Note: the PDK is modified. The flow below ran on IHP SG13G2 with a modified .lib file, in which the cells' delays, pin capacitances and power were randomly rescaled. The results are therefore not those of the original IHP SG13G2. The other PDK files (.lef, .gds, wire RC) are unchanged.

### src/rtl/alu_pkg.sv
// Shared ALU definitions: sequencer state encoding and default slice geometry.
package alu_pkg;

    localparam int ADD_SLICE_W = 8;
    localparam int ADD_SLICES  = 4;

    typedef enum logic [1:0] {
        IDLE = 2'd0,
        RUN  = 2'd1,
        DONE = 2'd2
    } state_t;

endpackage

### src/rtl/wide_add_seq_adder8.sv
// Combinational N-bit ripple-carry slice; also exposes the carry into its MSB.
import alu_pkg::*;

module adder8 #(
    parameter int N = ADD_SLICE_W
) (
    input  logic [N-1:0] a,
    input  logic [N-1:0] b,
    input  logic         cin,
    output logic [N-1:0] s,
    output logic         cout,
    output logic         c_msb
);

    logic [N:0] c;

    always_comb begin
        c    = '0;
        s    = '0;
        c[0] = cin;
        for (int i = 0; i < N; i++) begin
            s[i]   = a[i] ^ b[i] ^ c[i];
            c[i+1] = (a[i] & b[i]) | (c[i] & (a[i] ^ b[i]));
        end
    end

    assign cout  = c[N];
    assign c_msb = c[N-1];

endmodule

### src/rtl/wide_add_seq.sv
// Wide adder that reuses one N-bit slice over SLICES cycles, LSB slice first.
// Define WIDE_ADD_SUB_EN to add the op_sub port and subtraction support.
import alu_pkg::*;

module wide_add_seq #(
    parameter int N      = ADD_SLICE_W,
    parameter int SLICES = ADD_SLICES,
    parameter int W      = N * SLICES
) (
    input  logic         clk,
    input  logic         rst,
    input  logic         start,
`ifdef WIDE_ADD_SUB_EN
    input  logic         op_sub,
`endif
    input  logic [W-1:0] a,
    input  logic [W-1:0] b,
    output logic         busy,
    output logic         done,
    output logic [W-1:0] sum,
    output logic         cout,
    output logic         ovf,
    output logic [1:0]   dbg_state
);

    localparam int IW = $clog2(SLICES);

    state_t        state;
    logic [IW-1:0] idx;
    logic          carry_q;
    logic [W-1:0]  a_q;
    logic [W-1:0]  b_q;
    logic          sub;

    logic [N-1:0]  slice_s;
    logic          slice_cout;
    logic          slice_c_msb;

`ifdef WIDE_ADD_SUB_EN
    assign sub = op_sub;
`else
    assign sub = 1'b0;
`endif

    adder8 #(.N(N)) u_slice (
        .a     (a_q[idx*N +: N]),
        .b     (b_q[idx*N +: N]),
        .cin   (carry_q),
        .s     (slice_s),
        .cout  (slice_cout),
        .c_msb (slice_c_msb)
    );

    always_ff @(posedge clk or posedge rst) begin
        if (rst) begin
            state   <= IDLE;
            idx     <= '0;
            carry_q <= 1'b0;
            a_q     <= '0;
            b_q     <= '0;
            sum     <= '0;
            cout    <= 1'b0;
            ovf     <= 1'b0;
        end else begin
            case (state)
                IDLE: begin
                    if (start) begin
                        state   <= RUN;
                        a_q     <= a;
                        b_q     <= sub ? ~b : b;
                        carry_q <= sub;
                        idx     <= '0;
                        sum     <= '0;
                        cout    <= 1'b0;
                        ovf     <= 1'b0;
                    end
                end
                RUN: begin
                    sum[idx*N +: N] <= slice_s;
                    carry_q         <= slice_cout;
                    if (idx == IW'(SLICES - 1)) begin
                        // Only the top slice's MSB carries define signed overflow.
                        state <= DONE;
                        cout  <= slice_cout;
                        ovf   <= slice_cout ^ slice_c_msb;
                    end else begin
                        idx <= idx + 1'b1;
                    end
                end
                DONE:    state <= IDLE;
                default: state <= IDLE;
            endcase
        end
    end

    assign busy      = (state != IDLE);
    assign done      = (state == DONE);
    assign dbg_state = state;

endmodule
### config.mk
export PLATFORM = ihp-sg13g2
export DESIGN_NAME = wide_add_seq
export DESIGN_NICKNAME = d
export VERILOG_FILES = /design/src/rtl/alu_pkg.sv /design/src/rtl/wide_add_seq_adder8.sv /design/src/rtl/wide_add_seq.sv
export SDC_FILE = /design/constraint.sdc
export NUM_CORES = 1
export LEC_CHECK = 0
export ABC_AREA = 1
export BUFFER_PORTS_ARGS = -buffer_cell sg13g2_buf_4
export CAP_MARGIN = 20
export CORE_UTILIZATION = 40
export DETAILED_ROUTE_END_ITERATION = 8
export LIB_FILES = /design/modified/sg13g2_stdcell_typ_1p20V_25C.lib
export PLACE_DENSITY_LB_ADDON = 0.2
export SLEW_MARGIN = 25
export SYNTH_ARGS = -nofsm -noshare
export SYNTH_HDL_FRONTEND = slang
export SYNTH_SLANG_ARGS = --single-unit
### constraint.sdc
create_clock -name clk -period 2.45 [get_ports clk]
set_clock_uncertainty 0.2 [all_clocks]
set_input_delay 0.49 -clock clk [delete_from_list [all_inputs] [get_ports clk]]
set_output_delay 0.49 -clock clk [all_outputs]
set_load 0.03 [all_outputs]
### ihp-sg13g2_excerpts/config.mk
# Excerpt of ihp-sg13g2/config.mk
# A value set with ?= is a default, which the design's own settings replace.
export DONT_USE_CELLS += \
sg13g2_lgcp_1 \
sg13g2_sighold \
sg13g2_slgcp_1 \
sg13g2_dfrbp_2
export IO_PLACER_V ?= Metal2
export IO_PLACER_H ?= Metal3
export MIN_ROUTING_LAYER    ?= Metal2
export MAX_ROUTING_LAYER    ?= Metal5
### ihp-sg13g2_excerpts/tech.lef
# Excerpt of ihp-sg13g2/lef/sg13g2_tech.lef
LAYER Metal1
  TYPE ROUTING ;
  DIRECTION HORIZONTAL ;
  PITCH 0.42 ;
  WIDTH 0.16 ;
END Metal1
LAYER Metal2
  TYPE ROUTING ;
  DIRECTION VERTICAL ;
  PITCH 0.48 ;
  WIDTH 0.20 ;
END Metal2
LAYER Metal3
  TYPE ROUTING ;
  DIRECTION HORIZONTAL ;
  PITCH 0.42 ;
  WIDTH 0.20 ;
END Metal3
LAYER Metal4
  TYPE ROUTING ;
  DIRECTION VERTICAL ;
  PITCH 0.48 ;
  WIDTH 0.20 ;
END Metal4
LAYER Metal5
  TYPE ROUTING ;
  DIRECTION HORIZONTAL ;
  PITCH 0.42 ;
  WIDTH 0.20 ;
END Metal5
# Excerpt of ihp-sg13g2/lef/sg13g2_stdcell.lef
SITE CoreSite
  CLASS CORE ;
  SIZE 0.48 BY 3.78 ;
END CoreSite
### ihp-sg13g2_excerpts/setRC.tcl
# Excerpt of ihp-sg13g2/setRC.tcl
# Resistance in kohm and capacitance in pF, per um of wire. Final timing uses extracted values instead.
set_layer_rc -layer Metal2 -resistance 2.53519E-03 -capacitance 1.69121E-04
set_layer_rc -layer Metal3 -resistance 1.54329E-03 -capacitance 1.82832E-04
set_layer_rc -layer Metal4 -resistance 6.31424E-04 -capacitance 1.66454E-04
set_layer_rc -layer Metal5 -resistance 6.84051E-04 -capacitance 8.57431E-05
set_wire_rc -signal -resistance 2.07259E-03 -capacitance 1.73072E-04
set_wire_rc -clock -resistance 2.48603E-03 -capacitance 1.44812E-04
### ihp-sg13g2_excerpts/modified/cells.lib
/* Modified .lib (not the original IHP SG13G2 values) */
/* An excerpt, not the whole library; the values are the modified ones that the flow read. It holds,
   for a selection of cell families, the type with the most total area after synthesis of run 1. It
   also covers part of the worst setup path after layout of run 1. Some of that path's arcs have
   their delay table, with only the index points near the path's slews and loads. Of an arc's
   conditions, only those that set its delay on the path are kept. Further tables are examples, with
   their first few index points only. Other cells, attributes and tables are omitted. */
/* /design/modified/sg13g2_stdcell_typ_1p20V_25C.lib (modified) */
library (sg13g2_stdcell_typ_1p20V_25C) {
  delay_model : table_lookup;
  capacitive_load_unit (1,pf);
  leakage_power_unit : "1pW";
  time_unit : "1ns";
  voltage_unit : "1V";
  nom_voltage : 1.2;
  power_lut_template (POWER_7x7ds1) {
    variable_1 : input_transition_time;
    variable_2 : total_output_net_capacitance;
  }
  lu_table_template (TIMING_DELAY_7x7ds1) {
    variable_1 : input_net_transition;
    variable_2 : total_output_net_capacitance;
  }
  power_lut_template (passive_POWER_7x1ds1) {
    variable_1 : input_transition_time;
  }
  cell (sg13g2_a221oi_1) {
    area : 14.5152;
    cell_leakage_power : 110.499;
    pin (Y) {
      direction : "output";
      function : "!((A1*A2)+(B1*B2)+C1)";
      max_capacitance : 0.3;
      timing () {
        related_pin : "C1";
        timing_sense : negative_unate;
        timing_type : combinational;
        when : "(!A1 * !A2 * B1 * !B2)";
        cell_rise (TIMING_DELAY_7x7ds1) {
          index_1 ("0.0186, 0.0966");
          index_2 ("0.001, 0.0234");
          values ( \
            "0.068744, 0.25751", \
            "0.100834, 0.294003" \
          );
        }
      }
    }
    pin (A1) {
      direction : "input";
      capacitance : 0.00272923;
    }
    pin (A2) {
      direction : "input";
      capacitance : 0.00276227;
    }
    pin (B1) {
      direction : "input";
      capacitance : 0.00269057;
    }
    pin (B2) {
      direction : "input";
      capacitance : 0.00277894;
    }
    pin (C1) {
      direction : "input";
      capacitance : 0.00262743;
    }
  }
  cell (sg13g2_buf_1) {
    area : 7.2576;
    pin (X) {
      direction : "output";
      function : "A";
      max_capacitance : 0.3;
      timing () {
        related_pin : "A";
        timing_sense : positive_unate;
        timing_type : combinational;
        cell_rise (TIMING_DELAY_7x7ds1) {
          index_1 ("0.0966, 0.174");
          index_2 ("0.0234, 0.039, 0.0648");
          values ( \
            "0.205935, 0.266167, 0.365272", \
            "0.235675, 0.295793, 0.395065" \
          );
        }
      }
    }
    pin (A) {
      direction : "input";
      capacitance : 0.00178808;
    }
  }
  cell (sg13g2_buf_8) {
    area : 23.5872;
    cell_leakage_power : 568.006;
    pin (X) {
      direction : "output";
      function : "A";
      max_capacitance : 2.4;
    }
    pin (A) {
      direction : "input";
      capacitance : 0.00676697;
    }
  }
  cell (sg13g2_dfrbpq_1) {
    area : 48.9888;
    cell_leakage_power : 561.568;
    pin (Q) {
      direction : "output";
      function : "IQ";
      max_capacitance : 0.3;
      timing () {
        related_pin : "CLK";
        timing_sense : non_unate;
        timing_type : rising_edge;
        cell_fall (TIMING_DELAY_7x7ds1) {
          index_1 ("0.0186, 0.0966");
          index_2 ("0.001, 0.0234, 0.039");
          values ( \
            "0.138857, 0.188206, 0.219358", \
            "0.172705, 0.222168, 0.253443" \
          );
        }
      }
    }
    pin (CLK) {
      direction : "input";
      capacitance : 0.00252041;
      internal_power () {
        rise_power (passive_POWER_7x1ds1) {
          index_1 ("0.0186, 0.0966, 0.174");
          values ( \
            "0.00961072, 0.00927463, 0.0092976" \
          );
        }
      }
    }
    pin (D) {
      direction : "input";
      capacitance : 0.00129185;
    }
    pin (RESET_B) {
      direction : "input";
      capacitance : 0.00462886;
    }
    ff (IQ,IQN) {
      clear : "RESET_B'";
      clocked_on : "CLK";
      next_state : "D";
    }
  }
  cell (sg13g2_inv_1) {
    area : 5.4432;
    cell_leakage_power : 70.5636;
    pin (Y) {
      direction : "output";
      function : "!(A)";
      max_capacitance : 0.3;
      timing () {
        related_pin : "A";
        timing_sense : negative_unate;
        timing_type : combinational;
        cell_rise (TIMING_DELAY_7x7ds1) {
          index_1 ("0.0186, 0.0966");
          index_2 ("0.0234, 0.039, 0.0648");
          values ( \
            "0.0738603, 0.111479, 0.173578", \
            "0.11082, 0.149938, 0.212237" \
          );
        }
      }
    }
    pin (A) {
      direction : "input";
      capacitance : 0.00226529;
    }
  }
  cell (sg13g2_mux2_1) {
    area : 18.144;
    cell_leakage_power : 261.119;
    pin (X) {
      direction : "output";
      function : "(!S*A0)+(S*A1)";
      max_capacitance : 0.3;
      timing () {
        related_pin : "A0";
        timing_sense : positive_unate;
        timing_type : combinational;
        cell_rise (TIMING_DELAY_7x7ds1) {
          index_1 ("0.0186, 0.0966");
          index_2 ("0.001, 0.0234");
          values ( \
            "0.087094, 0.164946", \
            "0.126244, 0.204463" \
          );
        }
      }
      internal_power () {
        related_pin : "S";
        rise_power (POWER_7x7ds1) {
          index_1 ("0.0186, 0.0966");
          index_2 ("0.001, 0.0234, 0.039");
          values ( \
            "0.00644451, 0.00671473, 0.00673426", \
            "0.00637966, 0.00663618, 0.00667764" \
          );
        }
      }
    }
    pin (A0) {
      direction : "input";
      capacitance : 0.00236347;
    }
    pin (A1) {
      direction : "input";
      capacitance : 0.00245192;
    }
    pin (S) {
      direction : "input";
      capacitance : 0.00429276;
    }
  }
  cell (sg13g2_nand2_1) {
    area : 7.2576;
    cell_leakage_power : 90.1826;
    pin (Y) {
      direction : "output";
      function : "!(A*B)";
      max_capacitance : 0.3;
      internal_power () {
        related_pin : "B";
        rise_power (POWER_7x7ds1) {
          index_1 ("0.0186, 0.0966, 0.174");
          index_2 ("0.001, 0.0234");
          values ( \
            "0.00109335, 0.00117604", \
            "0.00100784, 0.00109974", \
            "0.00107305, 0.00106518" \
          );
        }
      }
    }
    pin (A) {
      direction : "input";
      capacitance : 0.00242418;
    }
    pin (B) {
      direction : "input";
      capacitance : 0.00250162;
    }
  }
  cell (sg13g2_nand2b_1) {
    area : 9.072;
    pin (Y) {
      direction : "output";
      function : "!(!A_N*B)";
      max_capacitance : 0.3;
      timing () {
        related_pin : "B";
        timing_sense : negative_unate;
        timing_type : combinational;
        cell_fall (TIMING_DELAY_7x7ds1) {
          index_1 ("0.174, 0.3294");
          index_2 ("0.001, 0.0234");
          values ( \
            "0.0595865, 0.157076", \
            "0.0742659, 0.197318" \
          );
        }
      }
    }
    pin (A_N) {
      direction : "input";
      capacitance : 0.00188343;
    }
    pin (B) {
      direction : "input";
      capacitance : 0.00254131;
    }
  }
  cell (sg13g2_nor2_1) {
    area : 7.2576;
    cell_leakage_power : 49.7541;
    pin (Y) {
      direction : "output";
      function : "!(A+B)";
      max_capacitance : 0.3;
      timing () {
        related_pin : "A";
        timing_sense : negative_unate;
        timing_type : combinational;
        cell_rise (TIMING_DELAY_7x7ds1) {
          index_1 ("0.0186, 0.0966");
          index_2 ("0.001, 0.0234");
          values ( \
            "0.0419479, 0.172917", \
            "0.0656106, 0.20404" \
          );
        }
      }
    }
    pin (A) {
      direction : "input";
      capacitance : 0.00310149;
    }
    pin (B) {
      direction : "input";
      capacitance : 0.00297744;
    }
  }
  cell (sg13g2_o21ai_1) {
    area : 9.072;
    cell_leakage_power : 113.976;
    pin (Y) {
      direction : "output";
      function : "!((A1+A2)*B1)";
      max_capacitance : 0.3;
      timing () {
        related_pin : "A2";
        timing_sense : negative_unate;
        timing_type : combinational;
        cell_fall (TIMING_DELAY_7x7ds1) {
          index_1 ("0.174, 0.3294");
          index_2 ("0.001, 0.0234");
          values ( \
            "0.0737659, 0.193699", \
            "0.0884958, 0.239325" \
          );
        }
      }
    }
    pin (A1) {
      direction : "input";
      capacitance : 0.0023938;
    }
    pin (A2) {
      direction : "input";
      capacitance : 0.00237183;
    }
    pin (B1) {
      direction : "input";
      capacitance : 0.00227884;
    }
  }
  cell (sg13g2_or2_1) {
    area : 9.072;
    cell_leakage_power : 121.789;
    pin (X) {
      direction : "output";
      function : "(A+B)";
      max_capacitance : 0.3;
      timing () {
        related_pin : "A";
        timing_sense : positive_unate;
        timing_type : combinational;
        cell_rise (TIMING_DELAY_7x7ds1) {
          index_1 ("0.0186, 0.0966");
          index_2 ("0.001, 0.0234");
          values ( \
            "0.0704584, 0.152926", \
            "0.116913, 0.200035" \
          );
        }
      }
    }
    pin (A) {
      direction : "input";
      capacitance : 0.00175281;
    }
    pin (B) {
      direction : "input";
      capacitance : 0.00163096;
    }
  }
  cell (sg13g2_xnor2_1) {
    area : 14.5152;
    cell_leakage_power : 132.442;
    pin (Y) {
      direction : "output";
      function : "!(A^B)";
      max_capacitance : 0.3;
      timing () {
        related_pin : "B";
        timing_sense : non_unate;
        timing_type : combinational;
        cell_rise (TIMING_DELAY_7x7ds1) {
          index_1 ("0.0186, 0.0966");
          index_2 ("0.001, 0.0234");
          values ( \
            "0.0584536, 0.22346", \
            "0.0935445, 0.268117" \
          );
        }
      }
    }
    pin (A) {
      direction : "input";
      capacitance : 0.00517205;
    }
    pin (B) {
      direction : "input";
      capacitance : 0.00468125;
    }
  }
}
(results with the modified .lib)
; Use of the excerpt's cells after synthesis of run 1
[synth_cell_usage]
columns = lib_cell, n, total_area_um2
row1 = dfrbpq_1, 103, 5045.8
row2 = mux2_1, 64, 1161.2
row3 = nand2_1, 81, 587.9
row4 = o21ai_1, 34, 308.4
row5 = nand2b_1, 25, 226.8
row6 = inv_1, 34, 185.1
row7 = buf_8, 6, 141.5
row8 = a221oi_1, 9, 130.6
row9 = xnor2_1, 6, 87.1
row10 = buf_1, 10, 72.6
row11 = nor2_1, 8, 58.1
row12 = or2_1, 5, 45.4
row13 = other types (13), 59, 635.0
row14 = all cells, 444, 8685.5

; Worst setup path after layout of run 1, arc by arc
; With extracted wires. A load is pins plus wire; the timer also models wire resistance, so a delay can differ from the table's value at that load.
[layout_launch]
path_type = flip-flop to flip-flop
launch_clock_arrival_ns = 0.3806
[layout_path_arcs]
columns = lib_cell, arc, edges, input_wire_delay_ns, input_transition_ns, fanout, output_load_pF, arc_delay_ns
row1 = dfrbpq_1, CLK to Q, rise to fall, 0.0000, 0.0413, 7, 0.0267, 0.2046
row2 = inv_1, A to Y, fall to rise, 0.0001, 0.0788, 8, 0.0333, 0.1268
row3 = buf_1, A to X, rise to rise, 0.0002, 0.1248, 8, 0.0430, 0.2916
row4 = nand2b_1, B to Y, rise to fall, 0.0011, 0.2488, 1, 0.0031, 0.0768
row5 = nand3_1, A to Y, fall to rise, 0.0000, 0.0460, 1, 0.0029, 0.0315
row6 = inv_1, A to Y, rise to fall, 0.0000, 0.0457, 1, 0.0053, 0.0336
row7 = a221oi_1, C1 to Y, fall to rise, 0.0000, 0.0235, 2, 0.0104, 0.1498
row8 = xor2_1, B to X, rise to rise, 0.0001, 0.2155, 2, 0.0137, 0.2604
row9 = nand2_2, B to Y, rise to fall, 0.0001, 0.1835, 1, 0.0054, 0.0668
row10 = nand2_2, A to Y, fall to rise, 0.0000, 0.0368, 2, 0.0145, 0.0362
row11 = nand2_2, A to Y, rise to fall, 0.0002, 0.0363, 1, 0.0073, 0.0372
row12 = nand2_2, A to Y, fall to rise, 0.0001, 0.0440, 2, 0.0094, 0.0316
row13 = xnor2_1, B to Y, rise to rise, 0.0001, 0.0289, 4, 0.0230, 0.2259
row14 = o21ai_1, A2 to Y, rise to fall, 0.0006, 0.2688, 1, 0.0036, 0.0990
[layout_capture]
arrival_time_ns = 2.0554
t_required_ns = 2.5231
slack_ns = 0.4677

(results with the modified .lib)
==> results.txt, run 1 <==
----------------------------------------------------
[Floorplan]
  Core Footprint ... 21100 um2
  Starting utilization of the core area ... 0.412
  Number of cell rows ... 38
  Width of the die ... 182 um
  Chip Height ... 182 um
  Well Taps ... 0
  Total die area ... 33300 um2
  Ports ... 105

[GRT]
  Leftover overflow at the end of global routing ... 0
  Pin count of the biggest net entering global routing ... 17
  Overall Global Routing Usage ... 0.0733
  Number of antenna violations at the first check in global routing ... 0
  First-pass GRT wire length ... 27.1 mm
  Vias in the first global route ... 3844

[Timing]
  Final Slew Violations ... 0
  Unrepaired setup endpoints after global routing ... no
  Worst slew margin ... 0.879
  Max frequency ... 504 MHz
  Number of hold violations in the final report ... 0
  Setup TNS ... 0 ns
  Transition time at the pin with the least slew margin ... 0.304 ns
  Final period demand of the worst path ... 1.98 ns
  Finish-stage setup viols ... 0
  Worst-case hold slack ... 0.0484 ns
  Pins over their fanout limit ... 1
  Period Utilization, post-route ... 0.809

[Power and ir drop]
  PnR Total Power ... 6.60 mW
  Power dissipated by switching net loads ... 2.24 mW
  Leakage ... 667 nW
  Combinational fraction of design power ... 0.357
  Clk pwr share ... 0.166
  Fraction of power spent switching nets ... 0.340
  Power density over the cells ... 592 nW/um2
  Sequential share of power ... 0.477
  Internal power ... 4.36 mW
  Peak VDD IR ... 8.97 mV

[Worst setup path]
  Worst R2R End ... sum[6]$_DFFE_PP0P_
  Setup CP Type ... flop to flop
  FF-to-FF Start ... idx[0]$_DFFE_PP0P_
  Largest incremental delay on the critical path ... 0.29 ns
  Setup slack of the worst register-to-register path ... 0.47 ns
  Crit path buf inv count ... 3
  Cell with the most instances on the worst path ... sg13g2_nand2_2
  Number of cells on the worst reg-to-reg path ... 13
  Largest delay contributor family on the critical path ... XOR/XNOR gates
  Highest-delay cell along the critical path ... sg13g2_buf_1
  CP cell instances ... inv_1 -> buf_1 -> nand2b_1 -> nand3_1 -> inv_1 -> a221oi_1 -> xor2_1 -> nand2_2 -> nand2_2 -> nand2_2 -> nand2_2 -> xnor2_1 -> o21ai_1
  Worst-path fanout max ... 8
  Startpoint of the worst setup timing path ... idx[0]$_DFFE_PP0P_
  Critical path data required time ... 2.52 ns
  Category of the worst setup path launch point ... flop
  Element type at the critical path end ... flop
  Cell count along the critical path ... 13
  CP endpoint ... sum[6]$_DFFE_PP0P_
  Worst path arrival time ... 2.06 ns

[CTS]
  CTS clock-pin slew for the worst setup and hold paths ... 0.04 ns
  Number of buffers inserted for hold repair after clock tree synthesis ... 0
  Depth of the CTS H-tree ... 4
  Clock tree from TritonCTS ... done
  Latest clock arrival within the worst-skew pair ... 0.38 ns
  # resized after CTS ... 0
  Clk root buf ... sg13g2_buf_8
  TritonCTS sink count ... 103
  Number of buffers inserted during clock tree synthesis ... 17
  Number of setup buffers added after CTS ... 0
  Number of buffers between clock root and the deepest sink ... 2

[Outcome]
  Violated checks ... max-fanout violations
  Status ... finished with violations

[Routing]
  Count of nets left with antenna violations after detail routing ... 0
  Post-DR vias/cell ... 5.84
  Routed via count ... 3520
  DRC violation count after routing ... 0
  Total Routed Length ... 17.5 mm
  Pre-Repair DR Iteration Count ... 4
  DRC marker count from the first detailed-route iteration ... 117
  DR WL/cell ... 29.1 um

[Placement]
  Detailed placer's ending HPWL ... 14.0 mm
  Input/output buffers ... 104
  Routability Congestion ... 0.517
  Total cell area at the placement stage ... 10300 um2

[Cells and area]
  Register area ... 5050 um2
  Final instance area ... 11100 um2
  Number of inserted diodes ... 0
  Fraction of final layout cells sized beyond drive strength 1 ... 0.235
  Area growth syn-to-layout ... 28.4%
  Fill cell count ... 1173
  Fin nets ... 663
  Area of combinational cells with multiple inputs ... 3160 um2

[Synthesis]
  Xor/xnor cell area share of the yosys netlist ... 0.0184
  Netlist area before placement ... 8690 um2
  Warnings, synthesis ... 1
  Cell taking the most area after synthesis ... sg13g2_dfrbpq_1
  Share of the synthesized area in the top cell type ... 0.581
  Complex-gate fraction of the synthesized area ... 0.0541
  Simple-gate share of the synthesized area ... 0.157
  Synthesized area per cell ... 19.6 um2
  Multiplexer share of the synthesized area ... 0.134
  Cell variety after synth ... 25
  Combinational family with the most area after synthesis ... simple AND/OR/NAND/NOR gates
  Number of synthesized register bits ... 103
  Instance count of the mapped netlist ... 444
  Leading post-synthesis cells by cell area ... sg13g2_dfrbpq_1 (58%), sg13g2_mux2_1 (13%), sg13g2_nand2_1 (6.8%), sg13g2_nand3_1 (3.8%), sg13g2_o21ai_1 (3.6%)
  Seq/Total Area, Yosys ... 0.581
  Post-Synthesis Net Count ... 511

[Job]
  Maximum Capacitance Violations ... 0

[Min path]
  HP Class ... flop to flop

----------------------------------------------------
==> synth_stat cells <==
| cell type | n |
|---|---|
| sg13g2_a21o_1 | 1 |
| sg13g2_a21oi_1 | 2 |
| sg13g2_a221oi_1 | 9 |
| sg13g2_buf_1 | 10 |
| sg13g2_buf_16 | 1 |
| sg13g2_buf_2 | 1 |
| sg13g2_buf_8 | 6 |
| sg13g2_dfrbpq_1 | 103 |
| sg13g2_inv_1 | 34 |
| sg13g2_inv_4 | 1 |
| sg13g2_inv_8 | 1 |
| sg13g2_mux2_1 | 64 |
| sg13g2_nand2_1 | 81 |
| sg13g2_nand2_2 | 7 |
| sg13g2_nand2b_1 | 25 |
| sg13g2_nand2b_2 | 1 |
| sg13g2_nand3_1 | 36 |
| sg13g2_nand4_1 | 1 |
| sg13g2_nor2_1 | 8 |
| sg13g2_nor2_2 | 1 |
| sg13g2_nor3_1 | 1 |
| sg13g2_o21ai_1 | 34 |
| sg13g2_or2_1 | 5 |
| sg13g2_xnor2_1 | 6 |
| sg13g2_xor2_1 | 5 |
==> how the worst min path moves through the flow <==
stage / start / endpoint / slack, ns / depth (start not counted)
5_1_grt: ovf$_DFFE_PP0P_ / ovf$_DFFE_PP0P_ / 0.07 / 2
6_report: ovf$_DFFE_PP0P_ / ovf$_DFFE_PP0P_ / 0.05 / 2
4_1_cts: ovf$_DFFE_PP0P_ / ovf$_DFFE_PP0P_ / 0.05 / 2
3_3_place_gp: ovf$_DFFE_PP0P_ / ovf$_DFFE_PP0P_ / 0.04 / 2
3_5_place_dp: ovf$_DFFE_PP0P_ / ovf$_DFFE_PP0P_ / 0.04 / 2
2_1_floorplan: carry_q$_DFFE_PP0P_ / carry_q$_DFFE_PP0P_ / 0.04 / 2
==> power groups by stage <==
stage          registers, mW  logic [mW]  clock network (mW)
4_1_cts                 3.17        2.40                1.12
6_report                3.15        2.36                1.10
3_5_place_dp            3.19        2.38                   0
3_3_place_gp            3.19        2.33                   0
5_1_grt                 3.22        2.70                1.18
2_1_floorplan           3.20        1.57                   0
==> area by class of cell <==
type | count | share of cell area
timing repair buffer | 151 | 0.166
clock buffer | 26 | 0.0789
sequential | 103 | 0.453
inverter | 36 | 0.0192
multi-input combinational | 287 | 0.283
==> cells in the final DEF (no fill, tap or decap), drive strengths merged <==
master / n
a21o: 1
a21oi: 2
a221oi: 9
buf: 177
dfrbpq: 103
inv: 36
mux2: 64
nand2: 88
nand2b: 26
nand3: 36
nand4: 1
nor2: 9
nor3: 1
o21ai: 34
or2: 5
xnor2: 6
xor2: 5
==> state kept, by name, indices dropped and copies added, names as in the netlist <==
| signal | count |
|---|---|
| a_q | 32 |
| ovf | 1 |
| cout | 1 |
| b_q | 32 |
| dbg_state | 2 |
| carry_q | 1 |
| sum | 32 |
| idx | 2 |
==> kinds of logic after synthesis <==
group	Yosys count
AO/OA/AOI/OAI	46
AND/OR/NAND/NOR	166
XOR/XNOR	11
flip-flops	103
buffers and inverters	54
multiplexers	64
==> through the flow <==
step           setup slack, ns  instances  utilization
2_1_floorplan            0.186        444            -
3_3_place_gp             0.532        577        0.487
3_5_place_dp             0.443        577        0.487
4_1_cts                  0.455        603        0.528
5_1_grt                  0.253        603        0.528
6_report                 0.468        603        0.528
==> per-layer routing <==
metal / up-vias / routed length (um) / global-route usage
Metal1: 1878 / - / -
Metal5: - / 0 / 0
Metal4: 0 / 230 / 0.000540
Metal3: 43 / 8760 / 0.130
Metal2: 1599 / 8530 / 0.166
==> tightest hold or removal path: cells and delay by family (launching register included) <==
kind	cells	cell delay [ns]
flip-flops	1	0.16
AND/OR/NAND/NOR	2	0.06
Power figures use the tool's default switching activity.
==> run 2: changes to the inputs <==
clock period = 2 ns   (was 2.45 ns; I/O delays follow)
(results with the modified .lib)
==> run 2 against run 1 <==
The run still ends with max-fanout violations unresolved. Via count fell by 1.6%. Utilization about the same. Sequential power up 23%. Combinational power is 24% higher. Clock power increased by 22%. Sequential share of layout area barely moved. Final area is essentially flat.
==> results.txt, run 2 (synthesis results as in run 1) <==
----------------------------------------------------
[CTS]
  # resized after CTS ... 0 (unchanged)
  Latest clock arrival within the worst-skew pair ... 0.38 ns (about the same)
  CTS clock-pin slew for the worst setup and hold paths ... 0.04 ns (about the same)
  TritonCTS sink count ... 103 (unchanged)
  Clk root buf ... sg13g2_buf_8 (unchanged)
  Clock tree from TritonCTS ... done (unchanged)
  Number of buffers between clock root and the deepest sink ... 2 (unchanged)
  Depth of the CTS H-tree ... 4 (unchanged)
  Number of buffers inserted during clock tree synthesis ... 17 (unchanged)
  Number of buffers inserted for hold repair after clock tree synthesis ... 0 (unchanged)
  Number of setup buffers added after CTS ... 0 (unchanged)

[Timing]
  Final Slew Violations ... 0 (unchanged)
  Pins over their fanout limit ... 1 (unchanged)
  Setup TNS ... 0 ns (unchanged)
  Transition time at the pin with the least slew margin ... 0.342 ns (was 0.304 ns)
  Number of hold violations in the final report ... 0 (unchanged)
  Final period demand of the worst path ... 1.80 ns (was 1.98 ns)
  Finish-stage setup viols ... 0 (unchanged)
  Max frequency ... 556 MHz (was 504 MHz)
  Worst-case hold slack ... 0.0349 ns (was 0.0484 ns)
  Worst slew margin ... 0.863 (was 0.879)
  Unrepaired setup endpoints after global routing ... no (unchanged)
  Period Utilization, post-route ... 0.899 (was 0.809)

[Cells and area]
  Fraction of final layout cells sized beyond drive strength 1 ... 0.260 (was 0.235)
  Fill cell count ... 1140 (was 1173)
  Finished Layout Cells ... 600 (was 603)
  Area growth syn-to-layout ... 28.5% (was 28.4%)
  Share of the core filled with cells in the final layout ... 0.529 (was 0.528)
  Number of inserted diodes ... 0 (unchanged)
  Fin nets ... 660 (was 663)
  Most common cell after layout, fill and taps aside ... sg13g2_buf_4 (unchanged)
  Biggest regs ... a_q x32, b_q x32, sum x32 (unchanged)
  Commonest cells after routing, fill and taps aside ... sg13g2_buf_4 (114), sg13g2_dfrbpq_1 (101), sg13g2_nand2_1 (81) (was sg13g2_buf_4 (113), sg13g2_dfrbpq_1 (103), sg13g2_nand2_1 (81))

[Worst setup path]
  Element type at the critical path end ... flop (unchanged)
  CP cell instances ... inv_2 -> buf_2 -> nand2_1 -> nand2_1 -> nand2_1 -> inv_1 -> nor2_1 -> nand2_1 -> nand3_1 -> nand2_1 -> nand2_1 -> nand2_1 -> nand2_1 -> nand2_1 -> nand2_1 -> nand2_2 -> nand2_2 -> nand2_2 -> nand2_2 -> nand2_2 -> xnor2_1 -> o21ai_1 (was inv_1 -> buf_1 -> nand2b_1 -> nand3_1 -> inv_1 -> a221oi_1 -> xor2_1 -> nand2_2 -> nand2_2 -> nand2_2 -> nand2_2 -> xnor2_1 -> o21ai_1)
  Worst path arrival time ... 1.86 ns (was 2.06 ns)
  Cell with the most instances on the worst path ... sg13g2_nand2_1 (was sg13g2_nand2_2)
  Category of the worst setup path launch point ... flop (unchanged)
  Largest incremental delay on the critical path ... 0.20 ns (was 0.29 ns)
  Worst-path fanout max ... 8 (unchanged)
  Setup CP Type ... flop to flop (unchanged)
  Critical path data required time ... 2.07 ns (was 2.52 ns)
  Highest-delay cell along the critical path ... sg13g2_dfrbpq_2 (was sg13g2_buf_1)

[Floorplan]
  Ports ... 105 (unchanged)
  Chip Height ... 182 um (unchanged)
  Width of the die ... 182 um (unchanged)
  Number of cell rows ... 38 (unchanged)
  Core Footprint ... 21100 um2 (unchanged)
  Starting utilization of the core area ... 0.412 (unchanged)
  Well Taps ... 0 (unchanged)
  Total die area ... 33300 um2 (unchanged)

[Routing]
  Post-DR vias/cell ... 5.77 (was 5.84)
  DR WL/cell ... 28.9 um (was 29.1 um)
  Routed via count ... 3462 (was 3520)
  DRC marker count from the first detailed-route iteration ... 159 (was 117)
  DRC violation count after routing ... 0 (unchanged)
  Pre-Repair DR Iteration Count ... 4 (unchanged)
  Count of nets left with antenna violations after detail routing ... 0 (unchanged)
  Total Routed Length ... 17.3 mm (was 17.5 mm)

[GRT]
  Leftover overflow at the end of global routing ... 0 (unchanged)
  Number of antenna violations at the first check in global routing ... 0 (unchanged)
  First-pass GRT wire length ... 27.2 mm (was 27.1 mm)
  Overall Global Routing Usage ... 0.0733 (about the same)
  Vias in the first global route ... 3887 (was 3844)
  Pin count of the biggest net entering global routing ... 17 (unchanged)

[Placement]
  Detailed placer's ending HPWL ... 14.2 mm (was 14.0 mm)
  Routability Congestion ... 0.512 (was 0.517)
  Placed Instances ... 574 (was 577)
  Input/output buffers ... 104 (unchanged)

[Outcome]
  Violated checks ... max-fanout violations (unchanged)
  Status ... finished with violations (unchanged)

[Power and ir drop]
  Leakage ... 674 nW (was 667 nW)
  Power density over the cells ... 729 nW/um2 (was 592 nW/um2)
  PnR Total Power ... 8.14 mW (was 6.60 mW)
  Peak VDD IR ... 6.17 mV (was 8.97 mV)

[Min path]
  HP Class ... input pin to flop (was flop to flop)

[Job]
  Maximum Capacitance Violations ... 0 (unchanged)

----------------------------------------------------
-- run 2: cell count changes in the layout (fill, tap and decap cells not counted) --
cell,delta
sg13g2_inv_1,-2
sg13g2_buf_4,+1
sg13g2_dfrbpq_1,-2
sg13g2_buf_1,-13
sg13g2_inv_2,+2
sg13g2_dfrbpq_2,+2
sg13g2_buf_2,+9
-- run 2: path summary, 6_finish.rpt --
| path | end | slack [ns] | startpoint | cells after the start |
|---|---|---|---|---|
| min in group asynchronous | sum[29]$_DFFE_PP0P_ | 0.29 | rst | 3 |
| hold reg to reg | cout$_DFFE_PP0P_ | 0.05 | cout$_DFFE_PP0P_ | 2 |
| max in group asynchronous | a_q[13]$_DFFE_PP0P_ | 0.80 | rst | 4 |
| setup / recovery | sum[30]$_DFFE_PP0P_ | 0.20 | idx[0]$_DFFE_PP0P_ | 22 |
| hold / removal | a_q[27]$_DFFE_PP0P_ | 0.03 | a[27] | 2 |
| setup reg to reg | sum[30]$_DFFE_PP0P_ | 0.20 | idx[0]$_DFFE_PP0P_ | 22 |
-- run 2: final cells by class --
cell class	instances	area, um2	area share
inverter	36	218	0.0195
clock buffer	26	880	0.0789
multi-input combinational	287	3160	0.283
timing repair buffer	148	1850	0.166
sequential	103	5050	0.453
-- run 2: worst max-delay path, delay by kind of cell, from the launching register on --
family                    cells  cell delay, ns
and+or+nand+nor              17            0.74
buffers and inverters         3            0.24
DFF                           1            0.20
xor gates and xnor gates      1            0.18
AOI/OAI and AO/OA             1            0.11
-- run 2: per-stage QoR --
step,setup slack [ns],instance area (um2)
after floorplan,0.433,8690
after global placement,0.130,10300
after detailed placement,0.0917,10300
after CTS,0.0900,11100
after global routing,0.00642,11200
final,0.203,11200
-- run 2: per-layer routing --
metal,GRT usage,wire (um),vias to the layer above
Metal4,0,231,0
Metal1,-,-,1870
Metal2,0.166,8420,1555
Metal3,0.130,8700,37
Metal5,0,0,-
-- run 2: report_power, final --
group / internal [mW] / switching, mW / total, mW
clock network: 0.791 / 0.547 / 1.34
registers: 3.53 / 0.341 / 3.87
logic: 1.04 / 1.89 / 2.93
==> run 3: changes to the inputs <==
ABC_AREA = 0   (was 1)
CORE_MARGIN = 20   (was default)
(results with the modified .lib)
==> run 3 against run 2 <==
The flow still finishes with violations (max-fanout violations). Sequential cell count is the same. Setup slack worse by 0.11 ns. Sequential share of layout area down 0.40 points. Count of clock-buffer cells in the layout unchanged. Critical path depth down 13. Area after synthesis hardly changed. Fmax fell by 5.8%. Synthesized cell count decreased by 16%. Via count fell by 6.3%. Critical endpoint is now sum[23]$_DFFE_PP0P_.
==> results.txt, run 3 <==
----------------------------------------------------
[Worst setup path]
  Number of cells on the worst reg-to-reg path ... 9 (was 22)
  Cell with the most instances on the worst path ... sg13g2_o21ai_1 (was sg13g2_nand2_1)
  Element type at the critical path end ... flop (unchanged)
  CP endpoint ... sum[23]$_DFFE_PP0P_ (was sum[30]$_DFFE_PP0P_)
  Startpoint of the worst setup timing path ... idx[0]$_DFFE_PP0P_ (unchanged)
  Critical path data required time ... 2.06 ns (was 2.07 ns)
  Setup slack of the worst register-to-register path ... 0.09 ns (was 0.20 ns)
  Worst path arrival time ... 1.97 ns (was 1.86 ns)
  Largest incremental delay on the critical path ... 0.34 ns (was 0.20 ns)
  Worst-path fanout max ... 4 (was 8)
  Highest-delay cell along the critical path ... sg13g2_mux4_1 (was sg13g2_dfrbpq_2)
  FF-to-FF Start ... idx[0]$_DFFE_PP0P_ (unchanged)
  Worst R2R End ... sum[23]$_DFFE_PP0P_ (was sum[30]$_DFFE_PP0P_)
  Category of the worst setup path launch point ... flop (unchanged)
  CP cell instances ... buf_2 -> mux4_1 -> a22oi_1 -> nand2_1 -> o21ai_1 -> o21ai_1 -> xnor2_1 -> buf_2 -> o21ai_1 (was inv_2 -> buf_2 -> nand2_1 -> nand2_1 -> nand2_1 -> inv_1 -> nor2_1 -> nand2_1 -> nand3_1 -> nand2_1 -> nand2_1 -> nand2_1 -> nand2_1 -> nand2_1 -> nand2_1 -> nand2_2 -> nand2_2 -> nand2_2 -> nand2_2 -> nand2_2 -> xnor2_1 -> o21ai_1)
  Setup CP Type ... flop to flop (unchanged)

[Cells and area]
  Area growth syn-to-layout ... 29.5% (was 28.5%)
  Number of inserted diodes ... 0 (unchanged)
  Fin nets ... 601 (was 660)
  Fill cell count ... 1110 (was 1140)
  Register area ... 5050 um2 (about the same)
  Biggest regs ... a_q x32, b_q x32, sum x32 (unchanged)
  Commonest cells after routing, fill and taps aside ... sg13g2_buf_4 (114), sg13g2_dfrbpq_1 (102), sg13g2_mux2_1 (65) (was sg13g2_buf_4 (114), sg13g2_dfrbpq_1 (101), sg13g2_nand2_1 (81))
  Share of the core filled with cells in the final layout ... 0.533 (was 0.529)
  Area of combinational cells with multiple inputs ... 3220 um2 (was 3160 um2)
  Fraction of final layout cells sized beyond drive strength 1 ... 0.281 (was 0.260)
  Most common cell after layout, fill and taps aside ... sg13g2_buf_4 (unchanged)

[Timing]
  Pins over their fanout limit ... 1 (unchanged)
  Unrepaired setup endpoints after global routing ... yes (was no)
  Transition time at the pin with the least slew margin ... 0.299 ns (was 0.342 ns)
  Period Utilization, post-route ... 0.954 (was 0.899)
  Final Slew Violations ... 0 (unchanged)
  Number of hold violations in the final report ... 0 (unchanged)
  Final period demand of the worst path ... 1.91 ns (was 1.80 ns)
  Worst slew margin ... 0.881 (was 0.863)
  Finish-stage setup viols ... 0 (unchanged)
  Max frequency ... 524 MHz (was 556 MHz)

[GRT]
  Pin count of the biggest net entering global routing ... 17 (unchanged)
  Metal3 global-route usage ... 0.116 (was 0.130)
  Metal4 capacity usage during global routing ... 0 (unchanged)
  Vias in the first global route ... 3651 (was 3887)
  Number of antenna violations at the first check in global routing ... 0 (unchanged)
  First-pass GRT wire length ... 25.8 mm (was 27.2 mm)
  Metal2 demand-to-capacity share in global routing ... 0.146 (was 0.166)
  Overall Global Routing Usage ... 0.0650 (was 0.0733)
  Most Crowded Layer GR ... Metal2 (unchanged)
  Leftover overflow at the end of global routing ... 0 (unchanged)

[Routing]
  Pre-Repair DR Iteration Count ... 4 (unchanged)
  Routed via count ... 3245 (was 3462)
  Post-DR vias/cell ... 6.00 (was 5.77)
  DRC marker count from the first detailed-route iteration ... 103 (was 159)
  Total Routed Length ... 16.6 mm (was 17.3 mm)
  DR WL/cell ... 30.7 um (was 28.9 um)
  Count of nets left with antenna violations after detail routing ... 0 (unchanged)
  DRC violation count after routing ... 0 (unchanged)

[Floorplan]
  Ports ... 105 (unchanged)
  Well Taps ... 0 (unchanged)
  Total die area ... 35100 um2 (was 33300 um2)
  Number of cell rows ... 38 (unchanged)
  Starting utilization of the core area ... 0.412 (about the same)
  Width of the die ... 187 um (was 182 um)
  Chip Height ... 187 um (was 182 um)
  Core Footprint ... 21100 um2 (unchanged)

[CTS]
  TritonCTS sink count ... 103 (unchanged)
  Clk root buf ... sg13g2_buf_8 (unchanged)
  CTS clock-pin slew for the worst setup and hold paths ... 0.04 ns (about the same)
  Number of buffers between clock root and the deepest sink ... 2 (unchanged)
  Number of buffers inserted during clock tree synthesis ... 17 (unchanged)
  Clock tree from TritonCTS ... done (unchanged)
  Depth of the CTS H-tree ... 4 (unchanged)
  Latest clock arrival within the worst-skew pair ... 0.38 ns (about the same)

[Synthesis]
  Instance count of the mapped netlist ... 375 (was 444)
  Warnings, synthesis ... 1 (unchanged)
  Synthesized area per cell ... 23.2 um2 (was 19.6 um2)
  Leading post-synthesis cells by cell area ... sg13g2_dfrbpq_1 (58%), sg13g2_mux2_1 (14%), sg13g2_mux4_1 (7.0%), sg13g2_o21ai_1 (4.6%), sg13g2_nand2_1 (3.9%) (was sg13g2_dfrbpq_1 (58%), sg13g2_mux2_1 (13%), sg13g2_nand2_1 (6.8%), sg13g2_nand3_1 (3.8%), sg13g2_o21ai_1 (3.6%))
  Cell taking the most area after synthesis ... sg13g2_dfrbpq_1 (unchanged)
  Cell variety after synth ... 26 (was 25)
  Number of synthesized register bits ... 103 (unchanged)
  Commonest cells in the synthesized netlist ... sg13g2_dfrbpq_1 (103), sg13g2_mux2_1 (65), sg13g2_nand2_1 (47), sg13g2_o21ai_1 (44), sg13g2_mux4_1 (16) (was sg13g2_dfrbpq_1 (103), sg13g2_nand2_1 (81), sg13g2_mux2_1 (64), sg13g2_nand3_1 (36))
  Seq/Total Area, Yosys ... 0.581 (about the same)
  Netlist area before placement ... 8690 um2 (about the same)
  Share of the synthesized area in the top cell type ... 0.581 (about the same)
  Post-Synthesis Net Count ... 442 (was 511)
  Most frequent cell after synthesis ... sg13g2_dfrbpq_1 (unchanged)
  Prevailing post-synth register cell ... sg13g2_dfrbpq_1 (unchanged)

[Placement]
  Routability Congestion ... 0.556 (was 0.512)
  Input/output buffers ... 104 (unchanged)
  Detailed placer's ending HPWL ... 13.4 mm (was 14.2 mm)

[Min path]
  HP Class ... input pin to flop (unchanged)

[Outcome]
  Violated checks ... max-fanout violations (unchanged)
  Status ... finished with violations (unchanged)

[Job]
  Maximum Capacitance Violations ... 0 (unchanged)

----------------------------------------------------
## run 3: per-stage QoR
step | area [um2] | TNS, ns | hold slack [ns] | instances | setup WS [ns]
final | 11300 | 0 | 0.0412 | 541 | 0.0920
after global routing | 11300 | -0.238 | 0.00978 | 541 | -0.0405
after CTS | 11200 | 0 | 0.0181 | 536 | 0.00471
after detailed placement | 10300 | -0.349 | 0.0415 | 509 | -0.0571
after global placement | 10300 | 0 | 0.0366 | 509 | 0.0337
after floorplan | 8690 | 0 | 0.0409 | 375 | 0.135
## run 3: critical path: cells and delay by family (launching register included)
kind / cells / cell delay [ns]
buffers and inverters: 2 / 0.34
xor gates and xnor gates: 1 / 0.15
DFF: 1 / 0.20
AOI/OAI and AO/OA: 4 / 0.51
muxes: 1 / 0.34
and+or+nand+nor: 1 / 0.06
## run 3: logic make-up after synthesis
kind of cell | Yosys count | share of synthesized area
flip-flops | 103 | 0.581
multiplexers | 82 | 0.208
AND/OR/NAND/NOR | 75 | 0.0670
AO/OA/AOI/OAI | 63 | 0.0697
buffers and inverters | 37 | 0.0493
XOR/XNOR | 15 | 0.0251
## run 3: area by class of cell
class,count,area share
clock buffers,26,0.0782
inverters,10,0.00500
repair buffers,167,0.182
flip-flops and latches,103,0.449
multi-input cells,235,0.286
## run 3: timing repair
item,CTS,global route
endpoints found under the setup margin,12,18
pin swaps,3,7
gates resized for setup,5,6
hold buffers,0,0
setup buffers,1,5
## run 3: metal layers
layer | routed length [um] | part of all wire
Metal5 | 0 | 0
Metal2 | 8270 | 0.50
Metal4 | 68 | 0.0041
Metal3 | 8260 | 0.50
## run 3: worst min-delay path by stage
stage | start | endpoint | slack [ns] | cells past startpoint
after global placement | sum[18]$_DFFE_PP0P_ | sum[18]$_DFFE_PP0P_ | 0.04 | 2
after global routing | b[28] | b_q[28]$_DFFE_PP0P_ | 0.01 | 2
after CTS | b[28] | b_q[28]$_DFFE_PP0P_ | 0.02 | 2
after detailed placement | sum[15]$_DFFE_PP0P_ | sum[15]$_DFFE_PP0P_ | 0.04 | 2
final | a[30] | a_q[30]$_DFFE_PP0P_ | 0.04 | 2
after floorplan | carry_q$_DFFE_PP0P_ | carry_q$_DFFE_PP0P_ | 0.04 | 2
Power of run 3 is left out: the tool's default activity adds up to more than one toggle a clock period on the data nets, which glitch-free logic cannot reach.
